--- src/rtl/sap_pkg.sv ---
// Shared types and default widths for the SAP memory arbiter.
package sap_pkg;

   localparam int SAP_ADDR_W = 4;
   localparam int SAP_DATA_W = 8;

   typedef enum logic [1:0] {
      LOAD = 2'd0,
      TURN = 2'd1,
      RUN  = 2'd2
   } arb_state_t;

endpackage

--- src/rtl/mem_arbiter.sv ---
// Arbitrates the shared program memory between the external loader and the CPU.
// Define MEM_ARB_AUTO_ADDR_EN to write loader beats to an internal incrementing pointer.
module mem_arbiter
   import sap_pkg::*;
#(
   parameter int ADDR_W = SAP_ADDR_W,
   parameter int DATA_W = SAP_DATA_W
) (
   input  logic              CLK,
   input  logic              CLR_bar,
   input  logic              run_req,
   input  logic [ADDR_W-1:0] cpu_addr,
   input  logic              CE_bar,
   input  logic              ld_valid,
   input  logic [ADDR_W-1:0] ld_addr,
   input  logic [DATA_W-1:0] ld_data,
   output logic              ld_ready,
   output logic [ADDR_W-1:0] mem_addr,
   output logic [DATA_W-1:0] mem_wdata,
   output logic              mem_we,
   input  logic [DATA_W-1:0] mem_rdata,
   output logic [DATA_W-1:0] cpu_data,
   output logic              cpu_data_en,
   output logic              cpu_hold,
   output logic [ADDR_W:0]   load_cnt
);

   localparam logic [ADDR_W:0]   CNT_MAX = {1'b1, {ADDR_W{1'b0}}};
   localparam logic [ADDR_W:0]   CNT_ONE = {{ADDR_W{1'b0}}, 1'b1};

   arb_state_t        state_r;
   logic [ADDR_W:0]   load_cnt_r;
   logic              beat_s;
   logic [ADDR_W-1:0] waddr_s;

`ifdef MEM_ARB_AUTO_ADDR_EN
   localparam logic [ADDR_W-1:0] PTR_ONE = {{(ADDR_W-1){1'b0}}, 1'b1};
   logic [ADDR_W-1:0] ptr_r;
   assign waddr_s = ptr_r;
`else
   assign waddr_s = ld_addr;
`endif

   // Reset gates the beat so an aborted cycle never reaches the memory.
   assign beat_s   = CLR_bar && (state_r == LOAD) && ld_valid;
   assign load_cnt = load_cnt_r;

   // Ownership FSM plus the inline beat counter (and pointer when enabled).
   always_ff @(posedge CLK) begin
      if (!CLR_bar) begin
         state_r    <= LOAD;
         load_cnt_r <= {(ADDR_W+1){1'b0}};
`ifdef MEM_ARB_AUTO_ADDR_EN
         ptr_r      <= {ADDR_W{1'b0}};
`endif
      end else begin
         case (state_r)
            LOAD: begin
               if (beat_s) begin
                  if (load_cnt_r != CNT_MAX) begin
                     load_cnt_r <= load_cnt_r + CNT_ONE;
                  end
`ifdef MEM_ARB_AUTO_ADDR_EN
                  ptr_r <= ptr_r + PTR_ONE;
`endif
               end
               if (run_req) begin
                  state_r <= TURN;
               end
            end
            TURN: begin
               state_r <= RUN;
            end
            RUN: begin
               // A CPU read in progress keeps ownership until CE_bar releases.
               if (!run_req && CE_bar) begin
                  state_r    <= LOAD;
                  load_cnt_r <= {(ADDR_W+1){1'b0}};
`ifdef MEM_ARB_AUTO_ADDR_EN
                  ptr_r      <= {ADDR_W{1'b0}};
`endif
               end
            end
            default: begin
               state_r <= LOAD;
            end
         endcase
      end
   end

   // Memory-port and CPU-side outputs decoded from the owner and live inputs.
   always_comb begin
      ld_ready    = 1'b0;
      mem_we      = 1'b0;
      mem_addr    = cpu_addr;
      mem_wdata   = {DATA_W{1'b0}};
      cpu_data    = {DATA_W{1'b0}};
      cpu_data_en = 1'b0;
      cpu_hold    = 1'b1;
      if (CLR_bar) begin
         case (state_r)
            LOAD: begin
               ld_ready  = 1'b1;
               mem_we    = beat_s;
               mem_addr  = waddr_s;
               mem_wdata = ld_data;
            end
            TURN: begin
               cpu_hold = 1'b1;
            end
            RUN: begin
               cpu_hold = 1'b0;
               if (!CE_bar) begin
                  cpu_data    = mem_rdata;
                  cpu_data_en = 1'b1;
               end else begin
                  cpu_data    = {DATA_W{1'b0}};
                  cpu_data_en = 1'b0;
               end
            end
            default: begin
               cpu_hold = 1'b1;
            end
         endcase
      end else begin
         ld_ready = 1'b0;
         cpu_hold = 1'b1;
      end
   end

endmodule

--- config.mk ---
export PLATFORM = asap7
export DESIGN_NAME = mem_arbiter
export DESIGN_NICKNAME = d
export VERILOG_FILES = /design/src/rtl/sap_pkg.sv /design/src/rtl/mem_arbiter.sv
export SDC_FILE = /design/constraint.sdc
export NUM_CORES = 1
export LEC_CHECK = 0
export ABC_CLOCK_PERIOD_IN_PS = 160
export BUFFER_PORTS_ARGS = -buffer_cell BUFx2_ASAP7_75t_R
export CAP_MARGIN = 20
export CORE_MARGIN = 1.2
export CORE_UTILIZATION = 37
export CORNER = BC
export CTS_BUF_LIST = BUFx4_ASAP7_75t_R
export CTS_CLUSTER_DIAMETER = 30
export CTS_CLUSTER_SIZE = 30
export DETAILED_ROUTE_END_ITERATION = 10
export GPL_TIMING_DRIVEN = 0
export PLACE_DENSITY = 0.8
export SLEW_MARGIN = 20
export SYNTH_ARGS = -nofsm -noshare
export SYNTH_HDL_FRONTEND = slang
export SYNTH_SLANG_ARGS = --single-unit
--- constraint.sdc ---
# times in ps, capacitances in fF
create_clock -name CLK -period 160 [get_ports CLK]
set_clock_uncertainty 10 [all_clocks]
set_input_delay 16 -clock CLK [delete_from_list [all_inputs] [get_ports CLK]]
set_output_delay 16 -clock CLK [all_outputs]
set_load 1 [all_outputs]
**Word level (Yosys, flattened, before mapping)**

Index checks and enable logic that the tools add are counted.

- Register bits: 7
- Bits of input ports: 29
- Word-level logic and storage cells: 41

- Reduce and logical (&&, ||, !) cells: 8
- Equal/unequal tests: 7
- Add/subtract/negate cells: 1
- Muxes and demuxes: 23

Operator list:

| operator | count |
|---|---|
| $mux 8 | 5 |
| $mux 5 | 3 |
| $pmux 5 s2 | 1 |
| $mux 1 | 9 |
| $mux 4 | 2 |
| $ne 2x2->1 const B | 3 |
| $pmux 2 s3 | 1 |
| $add 5x1->5 const B | 1 |
| $ne 5x5->1 const B | 1 |
| $mux 2 | 2 |
| $reduce_and 4->1 | 1 |
| $logic_and 1x1->1 | 3 |
| $eq 2x1->1 const B | 1 |
| $eq 2x2->1 const B | 1 |
| $logic_not 2->1 | 1 |
| $ne 2x1->1 const B | 1 |
| $reduce_and 2->1 | 1 |
| $reduce_bool 2->1 | 1 |
| $logic_not 1->1 | 1 |

**Logic depth before layout (Yosys ltp)**

Gate-level depths: netlist (run 1).

- Depth after elaboration: 5
- Mapped depth: 5
- Depth with buffers taken out: 4

**Worst setup path before layout (run 1)**

Ideal clock, no wire load.

- Kind: flip-flop to output port
- Start point: register state_r[1]
- End point: output port cpu_data[0]
- Buffers on the path: 1
- Data arrival time: 141.5 ps
- Stages on the path, launching flop included: 6
- Required time: 134.0 ps
- Setup slack: -7.5 ps
- Cell sequence: DFFHQNx1 INVx2 AND2x2 AND3x1 BUFx3 AND2x2

- Cells in the longest elaborated chain, start to end: 3

RTL lines:

| element | line | RTL |
|---|---|---|
| start: declaration | mem_arbiter.sv:31 | `arb_state_t state_r;` |
| start signal: assignment | mem_arbiter.sv:51 | `state_r <= LOAD;` |
| start signal: assignment | mem_arbiter.sv:68 | `state_r <= TURN;` |
| start signal: assignment | mem_arbiter.sv:72 | `state_r <= RUN;` |
| $eq 2x2->1 | mem_arbiter.sv:101 | `case (state_r)` |
| $mux 8 | mem_arbiter.sv:101 |  |
| $mux 8 | mem_arbiter.sv:100 | `if (CLR_bar) begin` |
| end: declaration | mem_arbiter.sv:22 | `output logic [DATA_W-1:0] cpu_data,` |

Every way passes these cells.

**Final worst setup path (run 1)**

- Start point: register state_r[0]
- End point: output port cpu_data[5]

Same word-level chain as after synthesis.

==> reports/qor.yml, run 1 <==
final_layout:
  fillCellCount: 115
  n_antenna_cell: 0
  fin_nets: 185
  drive_gt1_share_pct: 73.55
  synthToLayoutAreaGrowth_pct: 100.7
power_and_ir_drop:
  switching_share_pct: 26.93
  totalPowerFinal_uw: 279.2
  power_density_mw_per_mm2: 15590
  vdd_drop_max_mv: 8.063
  p_leak_nw: 14.31
  power_switching_uw: 75.19
  internal_power_uw: 204.0
  power_frac_comb_pct: 43.2
  seqPwrFrac_pct: 26.0
  clkPwrFrac_pct: 30.8
sta:
  worst_slack_ps: -34.58
  hold_slack_ps: 5.054
  maxSlewViolCount: 0
  tightest_slew_ps: 42.39
  rsz0062_at_grt: "yes"
  min_period_over_period_pct: 121.6
  final-hold-violation-count: 0
  slew_headroom_pct: 86.75
  max_freq_ghz: 5.139
  finalSetupViolations: 29
  period_minus_slack_ps: 194.6
hold_path:
  min_path_type: "primary input to flip-flop"
synthesis:
  synth_top_area_cell: "AND2x2"
  syn-cell-area_um2: 8.923
  synth_seq_cells: 7
  synth.area.top_cells: "AND2x2 (24%), DFFHQNx1 (23%), AO21x1 (6.9%), OA21x2 (5.7%), INVx1 (4.4%)"
  synth_top_cell_area_share_pct: 23.53
  synthTopCellsByCount: "AND2x2 (24), INVx1 (9), AO21x1 (7), DFFHQNx1 (7), OA21x2 (5)"
  syn_inst: 81
  ys_warn_count: 1
  synth_flop_cell: "DFFHQNx1"
  synth_xor_area_share_pct: 0
  synth.most_common_cell: "AND2x2"
  synthAdderAreaFrac_pct: 0
  synthSimpleGateAreaFrac_pct: 43.95
  ys_types: 24
  ys_async_sr_fraction_pct: 0
  syn_nets: 110
  ys_seq_area_share_pct: 22.88
  synth_comb_area_leader: "simple AND/OR/NAND/NOR gates"
  avgSynthCellArea_um2: 0.1102
  synth_compound_area_share_pct: 23.20
clocking:
  cts_tree: "built"
  cts_max_path_buffers: 2
  clock_latency_ps: 35
  cts_num_sinks: 7
  cts_inserted_buffers: 3
  cts-root-buf: "BUFx4"
  clk_pin_slew_ps: 10
  h-tree-depth: 1
grt:
  grt_pass1_wl_um: 530
  grt_overflow_total: 0
  top_usage_layer: "M3"
  grt_util_m2_pct: 13.33
  grt_max_degree: 11
  grt.total_usage_pct: 8.151
  grt_pass1_vias: 1102
  m3_usage_pct: 17.06
  m4_usage_pct: 6.412
setup_path:
  crit_slowest_cell: "DFFHQNx1"
  cp-end-kind: "output pin"
  slowest_delay_ps: 38
  critical_path_peak_fanout: 5
  path_cells: "BUFx6f -> AND2x4 -> AND3x1 -> BUFx3 -> AND2x2 -> BUFx2"
  critPathKind: "flip-flop to output pin"
  arrival_ps: 169
  path_buf_inv: 3
  required_ps: 134
  start_kind: "flip-flop"
  crit_family: "simple AND/OR/NAND/NOR gates"
  r2r_slack_ps: -15
route:
  ant_nets: 0
  drc: 0
  avgRoutedWirePerCell_um: 1.767
  drt_iter0_markers: 12
  vias_per_cell: 5.450
  drt-total-wl_um: 334
  vias: 1030
  drt_pre_antenna_iters: 2
floorplan:
  core.rowCount: 17
  start_util_pct: 40.00
  die_width_um: 7.310
  boundaryPins: 58
  core_area_um2: 22.31
  die_h_um: 7.310
  die_area_um2: 53.44
place:
  dp.final_hpwl_um: 238.1
  gp_congestion: 0.5319
  io_buffers: 57
status:
  violations: "setup timing"
  status: "finished with violations"
run:
  cap_violations: 0
-- layout make-up --
type | instances | area [um2] | area share [%]
tap | 34 | 0.9914 | 5.537
sequential | 7 | 2.056 | 11.48
buffer | 4 | 0.4520 | 2.524
timing repair buffer | 70 | 6.517 | 36.40
inverter | 11 | 0.5540 | 3.094
clock buffer | 4 | 0.4082 | 2.280
multi-input combinational | 59 | 6.926 | 38.68
-- layout by cell type, fill, tap and decap left out, types with 2 or more instances in the layout --
cell type	netlist	final
INVx3	0	2
BUFx4	0	4
OA21x2	5	5
NOR2x1	4	4
AND5x1	2	2
BUFx2	2	40
AO21x1	7	7
AND3x1	2	2
BUFx3	1	15
AND2x2	24	8
AOI21x1	2	2
AOI211x1	2	2
AND4x1	2	2
DFFHQNx1	7	6
AND2x4	0	16
BUFx6f	1	18
INVx1	9	8
-- power groups by stage --
stage                     clock, mW  sequential, mW  combinational, mW
after floorplan                   0          0.0748             0.0441
after CTS                    0.0873          0.0726              0.117
after global routing         0.0908          0.0727              0.126
final                        0.0860          0.0726              0.121
after global placement            0          0.0751             0.0776
after detailed placement          0          0.0750             0.0785
-- worst register-to-register path: stages, from the launching register on --
cell	delay (ps)
DFFHQNx2	46
BUFx6f	18
NAND3x2	11
BUFx3	16
BUFx6f	13
AOI211x1	15
AO32x1	27
AO21x1	16
-- registers in the layout, summed over array words and instances (netlist names) --
signal,count
load_cnt,5
state_r,2
-- metal layers --
metal / routed length (um) / vias to the layer above / part of all wire, %
M1: - / 418 / -
M2: 106 / 521 / 32
M3: 152 / 80 / 46
M4: 61 / 11 / 18
M5: 14 / 0 / 4.2
M6: 0 / 0 / 0
M7: 0 / - / 0
-- timing repair --
item | in CTS | in global routing
setup buffers | 8 | 1
hold endpoints to repair | 1 | 0
pin swaps | 7 | 4
hold buffers | 2 | 0
resized for setup | 54 | 6
setup endpoints to repair | 25 | 28
gates cloned | 2 | 0
-- stage by stage --
stage | util (%) | std cells | area, um2 | TNS, ps | worst slack, ps
2_1_floorplan | - | 81 | 9.010 | 0 | 0.1636
3_3_place_gp | 63.46 | 172 | 14.16 | -213.8 | -15.17
3_5_place_dp | 63.46 | 172 | 14.16 | -244.1 | -16.21
4_1_cts | 78.56 | 188 | 17.53 | -737.7 | -35.05
5_1_grt | 80.26 | 189 | 17.90 | -923.8 | -40.28
6_report | 80.26 | 189 | 17.90 | -781.4 | -34.58
-- cells by family (layout without fill, tap and decap cells) --
group           Yosys count  after routing
buf+inv                  15             89
simple gates             40             40
compound gates           19             19
flops                     7              7
-- worst paths after layout --
kind / endpoint / cells after the start / from
worst max-delay path: cpu_data[5] / 6 / state_r[0]
worst max register to register: load_cnt[3] / 7 / state_r[1]
worst min-delay path: load_cnt[1] / 4 / ld_valid
worst min register to register: load_cnt[1] / 2 / load_cnt[1]
(Power assumes the default switching activity.)
==> inputs of run 2 (changes only) <==
- CORE_UTILIZATION: 37 -> 30
- PLACE_DENSITY: 0.8 -> 0.68
==> run 2 against run 1 <==
Against the previous run:
- the flow still finishes with violations (setup timing)
- worst setup slack worse by 0.24 ps
- via count decreased by 2.4%
- sequential cell count unchanged
- clock power down 2%
- critical path depth unchanged
- cell area is 0.81% higher
- worst hold slack better by 0.97 ps
- combinational power barely moved
- sequential power about the same
- register-to-register slack improved by 5 ps
- fmax decreased by 0.12%
- sequential share of layout area fell by 0.093 points
- critical path type unchanged
==> reports/qor.yml, run 2 (same netlist as run 1, synthesis figures left out) <==
floorplan:
  start_util_pct: 32.21  # was 40.00%
  die_width_um: 7.853  # was 7.310 um
  core_area_um2: 27.70  # was 22.31 um2
  boundaryPins: 58  # unchanged
  die_h_um: 7.853  # was 7.310 um
  die_area_um2: 61.67  # was 53.44 um2
  core.rowCount: 19  # was 17
place:
  dp.cells: 176  # was 172
  gp_congestion: 0.5011  # was 0.5319
  dpl_worst_slack_ps: -16.08  # was -16.21 ps
  io_buffers: 57  # unchanged
  dp.final_hpwl_um: 239.2  # was 238.1 um
sta:
  slew_headroom_pct: 87.48  # was 86.75%
  maxSlewViolCount: 0  # unchanged
  min_period_over_period_pct: 121.8  # was 121.6%
  worst_slack_ps: -34.82  # was -34.58 ps
  final-hold-violation-count: 0  # unchanged
  period_minus_slack_ps: 194.8  # was 194.6 ps
  hold_slack_ps: 6.019  # was 5.054 ps
  fin_tns_setup_ps: -757.6  # was -781.4 ps
  finalSetupViolations: 28  # was 29
  rsz0062_at_grt: "yes"  # unchanged
  max_freq_ghz: 5.133  # was 5.139 GHz
  tightest_slew_ps: 40.07  # was 42.39 ps
power_and_ir_drop:
  switching_share_pct: 26.36  # was 26.93%
  power_density_mw_per_mm2: 15310  # was 15590 mW/mm2
  power_frac_comb_pct: 43.1  # was 43.2%
  clkPwrFrac_pct: 30.6  # was 30.8%
  vdd_drop_max_mv: 7.974  # was 8.063 mV
  internal_power_uw: 203.5  # was 204.0 uW
  p_leak_nw: 14.38  # was 14.31 nW
  power_switching_uw: 72.84  # was 75.19 uW
  seqPwrFrac_pct: 26.3  # was 26.0%
status:
  status: "finished with violations"  # unchanged
  violations: "setup timing"  # unchanged
final_layout:
  fin_nets: 186  # was 185
  largest_reg_flops: 5  # unchanged
  layout_commonest_cell: "BUFx2"  # unchanged
  fillCellCount: 127  # was 115
  fin_cells: 194  # was 189
  drive_gt1_share_pct: 73.72  # was 73.55%
  layout_common_cells: "BUFx2 (38), BUFx3 (20), BUFx6f (17)"  # was BUFx2 (40), BUFx6f (18), AND2x4 (16)
  n_antenna_cell: 0  # unchanged
  synthToLayoutAreaGrowth_pct: 102.3  # was 100.7%
route:
  vias_per_cell: 5.180  # was 5.450
  drt_iter0_markers: 10  # was 12
  drt_pre_antenna_iters: 2  # unchanged
  vias: 1005  # was 1030
  avgRoutedWirePerCell_um: 1.603  # was 1.767 um
  drc: 0  # unchanged
  drt-total-wl_um: 311  # was 334 um
  ant_nets: 0  # unchanged
hold_path:
  hold_path.startpoint: "ld_valid"  # unchanged
  min_path_type: "primary input to flip-flop"  # unchanged
setup_path:
  path_cells: "BUFx6f -> NAND3x2 -> INVx3 -> AND2x4 -> AO21x1 -> BUFx3"  # was BUFx6f -> AND2x4 -> AND3x1 -> BUFx3 -> AND2x2 -> BUFx2
  slowest_delay_ps: 47  # was 38 ps
  cp-startpoint: "state_r[1]"  # was state_r[0]
  critical_path_peak_fanout: 6  # was 5
  start_kind: "flip-flop"  # unchanged
  required_ps: 134  # about the same
  r2r-start: "state_r[1]"  # unchanged
  crit_slowest_cell: "DFFHQNx2"  # was DFFHQNx1
  critPathKind: "flip-flop to output pin"  # unchanged
  arrival_ps: 169  # about the same
  cp-end-kind: "output pin"  # unchanged
grt:
  grt_max_degree: 11  # unchanged
  grt_pass1_vias: 1028  # was 1102
  grt_pass1_wl_um: 491  # was 530 um
  grt_overflow_total: 0  # unchanged
  grt.total_usage_pct: 6.373  # was 8.151%
clocking:
  clk_pin_slew_ps: 9  # was 10 ps
  clock_latency_ps: 34  # was 35 ps
  cts_inserted_buffers: 3  # unchanged
  cts-root-buf: "BUFx4"  # unchanged
  cts_tree: "built"  # unchanged
  cts_max_path_buffers: 2  # unchanged
  h-tree-depth: 1  # unchanged
  cts_num_sinks: 7  # unchanged
run:
  cap_violations: 0  # unchanged
[run 2: cell types whose count changed in the layout (fill, tap and decap cells not counted)]
cell    previous run  this run
BUFx3             15        20
BUFx2             40        38
BUFx4f             1         0
BUFx6f            18        17
[run 2: area by class of cell]
class,count,area (um2),share of cell area (%)
Sequential cell,7,2.056,11.39
Inverter,11,0.5540,3.069
Timing Repair Buffer,71,6.546,36.27
Multi-Input combinational cell,59,6.926,38.37
Tap cell,38,1.108,6.139
Buffer,4,0.4520,2.504
Clock buffer,4,0.4082,2.262
[run 2: power by group through the flow]
stage          clock [mW]  sequential [mW]  combinational [mW]
2_1_floorplan           0           0.0748              0.0441
3_3_place_gp            0           0.0751              0.0778
3_5_place_dp            0           0.0750              0.0787
4_1_cts            0.0855           0.0726               0.116
5_1_grt            0.0891           0.0728               0.124
6_report           0.0845           0.0727               0.119
[run 2: per-stage QoR]
| step | utilization (%) | power [mW] | area [um2] |
|---|---|---|---|
| finish | 65.16 | 0.2763 | 18.05 |
| global route | 65.16 | 0.2860 | 18.05 |
| CTS | 63.68 | 0.2746 | 17.64 |
| detailed placement | 51.53 | 0.1538 | 14.27 |
| global placement | 51.53 | 0.1529 | 14.27 |
| floorplan | - | 0.1188 | 9.010 |
[run 2: worst paths after layout]
kind                      end  slack (ps)  cells after the start
setup / recovery  mem_addr[1]         -35                      6
hold / removal    load_cnt[1]           6                      4
setup reg to reg  load_cnt[4]         -10                      6
hold reg to reg   load_cnt[1]          49                      2
[run 2: routing by layer]
layer | GRT usage [%] | routed length, um | vias up | part of all wire (%)
M3 | 12.42 | 133 | 80 | 43
M4 | 6.474 | 67 | 13 | 22
M7 | 0 | 0 | - | 0
M2 | 11.21 | 101 | 492 | 32
M5 | 1.342 | 8 | 0 | 2.6
M6 | 0 | 0 | 0 | 0
M1 | - | - | 420 | -
[run 2: what timing repair did]
action | CTS | global route
gates resized for setup | 55 | 6
setup buffers | 8 | 3
endpoints found under the hold margin | 1 | 0
hold buffers | 2 | 0
pin swaps | 8 | 1
gates cloned | 2 | 0
endpoints found under the setup margin | 25 | 28
[run 2: critical path: cells and delay by family, from the launching register on]
kind / cells / cell delay, ps
and+or+nand+nor: 2 / 27
buffers and inverters: 3 / 43
DFF: 1 / 47
AOI/OAI and AO/OA: 1 / 15
==> inputs of run 3 (changes only) <==
- CORE_ASPECT_RATIO: default -> 0.7
==> run 3 against run 2 <==
Against the previous run:
- the flow still finishes with violations (setup timing)
- count of clock-buffer cells in the layout unchanged
- worst hold slack got worse by 1.6 ps
- worst setup slack got worse by 1.3 ps
- clock power increased by 0.5%
- critical path depth unchanged
- first-iteration DRC count decreased by 10%
- fmax decreased by 0.66%
- sequential cell count unchanged
- sequential power about the same
- critical endpoint is now mem_addr[3]
- largest cell class is now multi-input gates
- largest power group unchanged
==> reports/qor.yml, run 3 (same netlist as run 1, synthesis figures left out) <==
status:
  status: "finished with violations"  # unchanged
  violations: "setup timing"  # unchanged
setup_path:
  arrival_ps: 170  # was 169 ps
  required_ps: 134  # about the same
  path_cells: "BUFx6f -> NAND3x2 -> INVx3 -> AND2x4 -> AO21x1 -> BUFx3"  # unchanged
  path_buf_inv: 3  # unchanged
  slowest_delay_ps: 47  # about the same
  critPathKind: "flip-flop to output pin"  # unchanged
  start_kind: "flip-flop"  # unchanged
  r2r-start: "state_r[0]"  # was state_r[1]
  cp-end-kind: "output pin"  # unchanged
  critical_path_peak_fanout: 6  # unchanged
  cp-startpoint: "state_r[1]"  # unchanged
  crit_slowest_cell: "DFFHQNx2"  # unchanged
  crit_family: "flip-flops"  # unchanged
final_layout:
  layout_commonest_cell: "BUFx2"  # unchanged
  final_core_util_pct: 65.23  # was 65.16%
  fin_cells: 187  # was 194
  layout_common_cells: "BUFx2 (36), BUFx6f (19), BUFx3 (19)"  # was BUFx2 (38), BUFx3 (20), BUFx6f (17)
  fin_nets: 185  # was 186
  largest_reg_flops: 5  # unchanged
  fillCellCount: 148  # was 127
  synthToLayoutAreaGrowth_pct: 102.9  # was 102.3%
  drive_gt1_share_pct: 74.19  # was 73.72%
  n_antenna_cell: 0  # unchanged
place:
  io_buffers: 57  # unchanged
  dp.final_hpwl_um: 240.5  # was 239.2 um
  gp_congestion: 0.5666  # was 0.5011
  dp.cells: 170  # was 176
grt:
  grt.total_usage_pct: 6.235  # was 6.373%
  grt_pass1_wl_um: 485  # was 491 um
  grt_overflow_total: 0  # unchanged
  grt_max_degree: 11  # unchanged
  grt_pass1_vias: 1040  # was 1028
sta:
  maxSlewViolCount: 0  # unchanged
  tightest_slew_ps: 42.15  # was 40.07 ps
  rsz0062_at_grt: "yes"  # unchanged
  worst_slack_ps: -36.13  # was -34.82 ps
  slew_headroom_pct: 86.83  # was 87.48%
  min_period_over_period_pct: 122.6  # was 121.8%
  finalSetupViolations: 28  # unchanged
  max_freq_ghz: 5.099  # was 5.133 GHz
  final-hold-violation-count: 0  # unchanged
  hold_slack_ps: 4.442  # was 6.019 ps
  period_minus_slack_ps: 196.1  # was 194.8 ps
route:
  drt-total-wl_um: 325  # was 311 um
  drc: 0  # unchanged
  avgRoutedWirePerCell_um: 1.738  # was 1.603 um
  drt_iter0_markers: 9  # was 10
  ant_nets: 0  # unchanged
  drt_pre_antenna_iters: 2  # unchanged
  vias: 1093  # was 1005
  vias_per_cell: 5.845  # was 5.180
power_and_ir_drop:
  vdd_drop_max_mv: 2.982  # was 7.974 mV
  p_leak_nw: 14.66  # was 14.38 nW
  totalPowerFinal_uw: 278.4  # was 276.3 uW
  power_density_mw_per_mm2: 15380  # was 15310 mW/mm2
hold_path:
  min_path_type: "primary input to flip-flop"  # unchanged
  hold_path.startpoint: "ld_valid"  # unchanged
clocking:
  h-tree-depth: 1  # unchanged
  cts_max_path_buffers: 2  # unchanged
  clk_pin_slew_ps: 10  # was 9 ps
  cts_num_sinks: 7  # unchanged
  clock_latency_ps: 34  # about the same
  cts-root-buf: "BUFx4"  # unchanged
  cts_tree: "built"  # unchanged
  cts_inserted_buffers: 3  # unchanged
floorplan:
  start_util_pct: 32.14  # was 32.21%
  die_width_um: 8.918  # was 7.853 um
  core_area_um2: 27.76  # was 27.70 um2
  core.rowCount: 16  # was 19
  boundaryPins: 58  # unchanged
  die_h_um: 6.963  # was 7.853 um
  die_area_um2: 62.10  # was 61.67 um2
run:
  cap_violations: 0  # unchanged
-- run 3: changes by cell type in the layout (fill, tap and decap cells not counted) --
cell     delta
AND2x2      -2
AND2x4      +2
BUFx2       -2
BUFx3       -1
BUFx6f      +2
NAND2x1     -1
NAND2x2     +1
-- run 3: path summary, 6_finish.rpt --
kind / slack, ps / cells after the start / to
max: -36 / 6 / mem_addr[3]
min: 4 / 4 / load_cnt[1]
max reg2reg: -4 / 7 / load_cnt[2]
min reg2reg: 47 / 2 / load_cnt[1]
-- run 3: layout make-up --
class / instances / area, um2 / share of cell area, %
multi-input combinational: 59 / 7.100 / 39.21
timing repair buffer: 70 / 6.605 / 36.47
sequential: 7 / 2.056 / 11.35
clock buffer: 4 / 0.4082 / 2.254
buffer: 4 / 0.4520 / 2.496
inverter: 11 / 0.5540 / 3.060
tap: 32 / 0.9331 / 5.153
-- run 3: report_power, final --
group          total [mW]  internal, mW  switching, mW
Combinational       0.121        0.0750         0.0459
Clock              0.0849        0.0591         0.0257
Sequential         0.0726        0.0697        0.00293
Total               0.278         0.204         0.0746
-- run 3: routing by layer --
layer | vias to the layer above | wire length [um] | global-route usage, %
M1 | 418 | - | -
M3 | 94 | 143 | 11.56
M6 | 0 | 0 | 0
M5 | 0 | 25 | 3.089
M4 | 33 | 43 | 4.088
M2 | 548 | 112 | 12.02
M7 | - | 0 | 0
-- run 3: repair_timing --
action,in CTS,in global routing
pin swaps,11,5
setup buffers,8,2
hold buffers,2,0
endpoints found under the hold margin,1,0
endpoints found under the setup margin,25,28
cloned,2,0
resized for setup,64,5
-- run 3: metrics by stage --
stage	setup slack [ps]	TNS (ps)	instance area, um2
after floorplan	0.1636	0	9.010
after global placement	-16.28	-239.3	14.10
after detailed placement	-17.24	-260.9	14.10
after CTS	-35.20	-716.1	17.79
after global routing	-40.28	-885.5	18.11
final	-36.13	-778.5	18.11
-- run 3: tightest hold or removal path, delay by kind of cell --
family	cells	cell delay (ps)
AND/OR/NAND/NOR	1	16
AO/OA/AOI/OAI	1	7
buffers and inverters	2	20
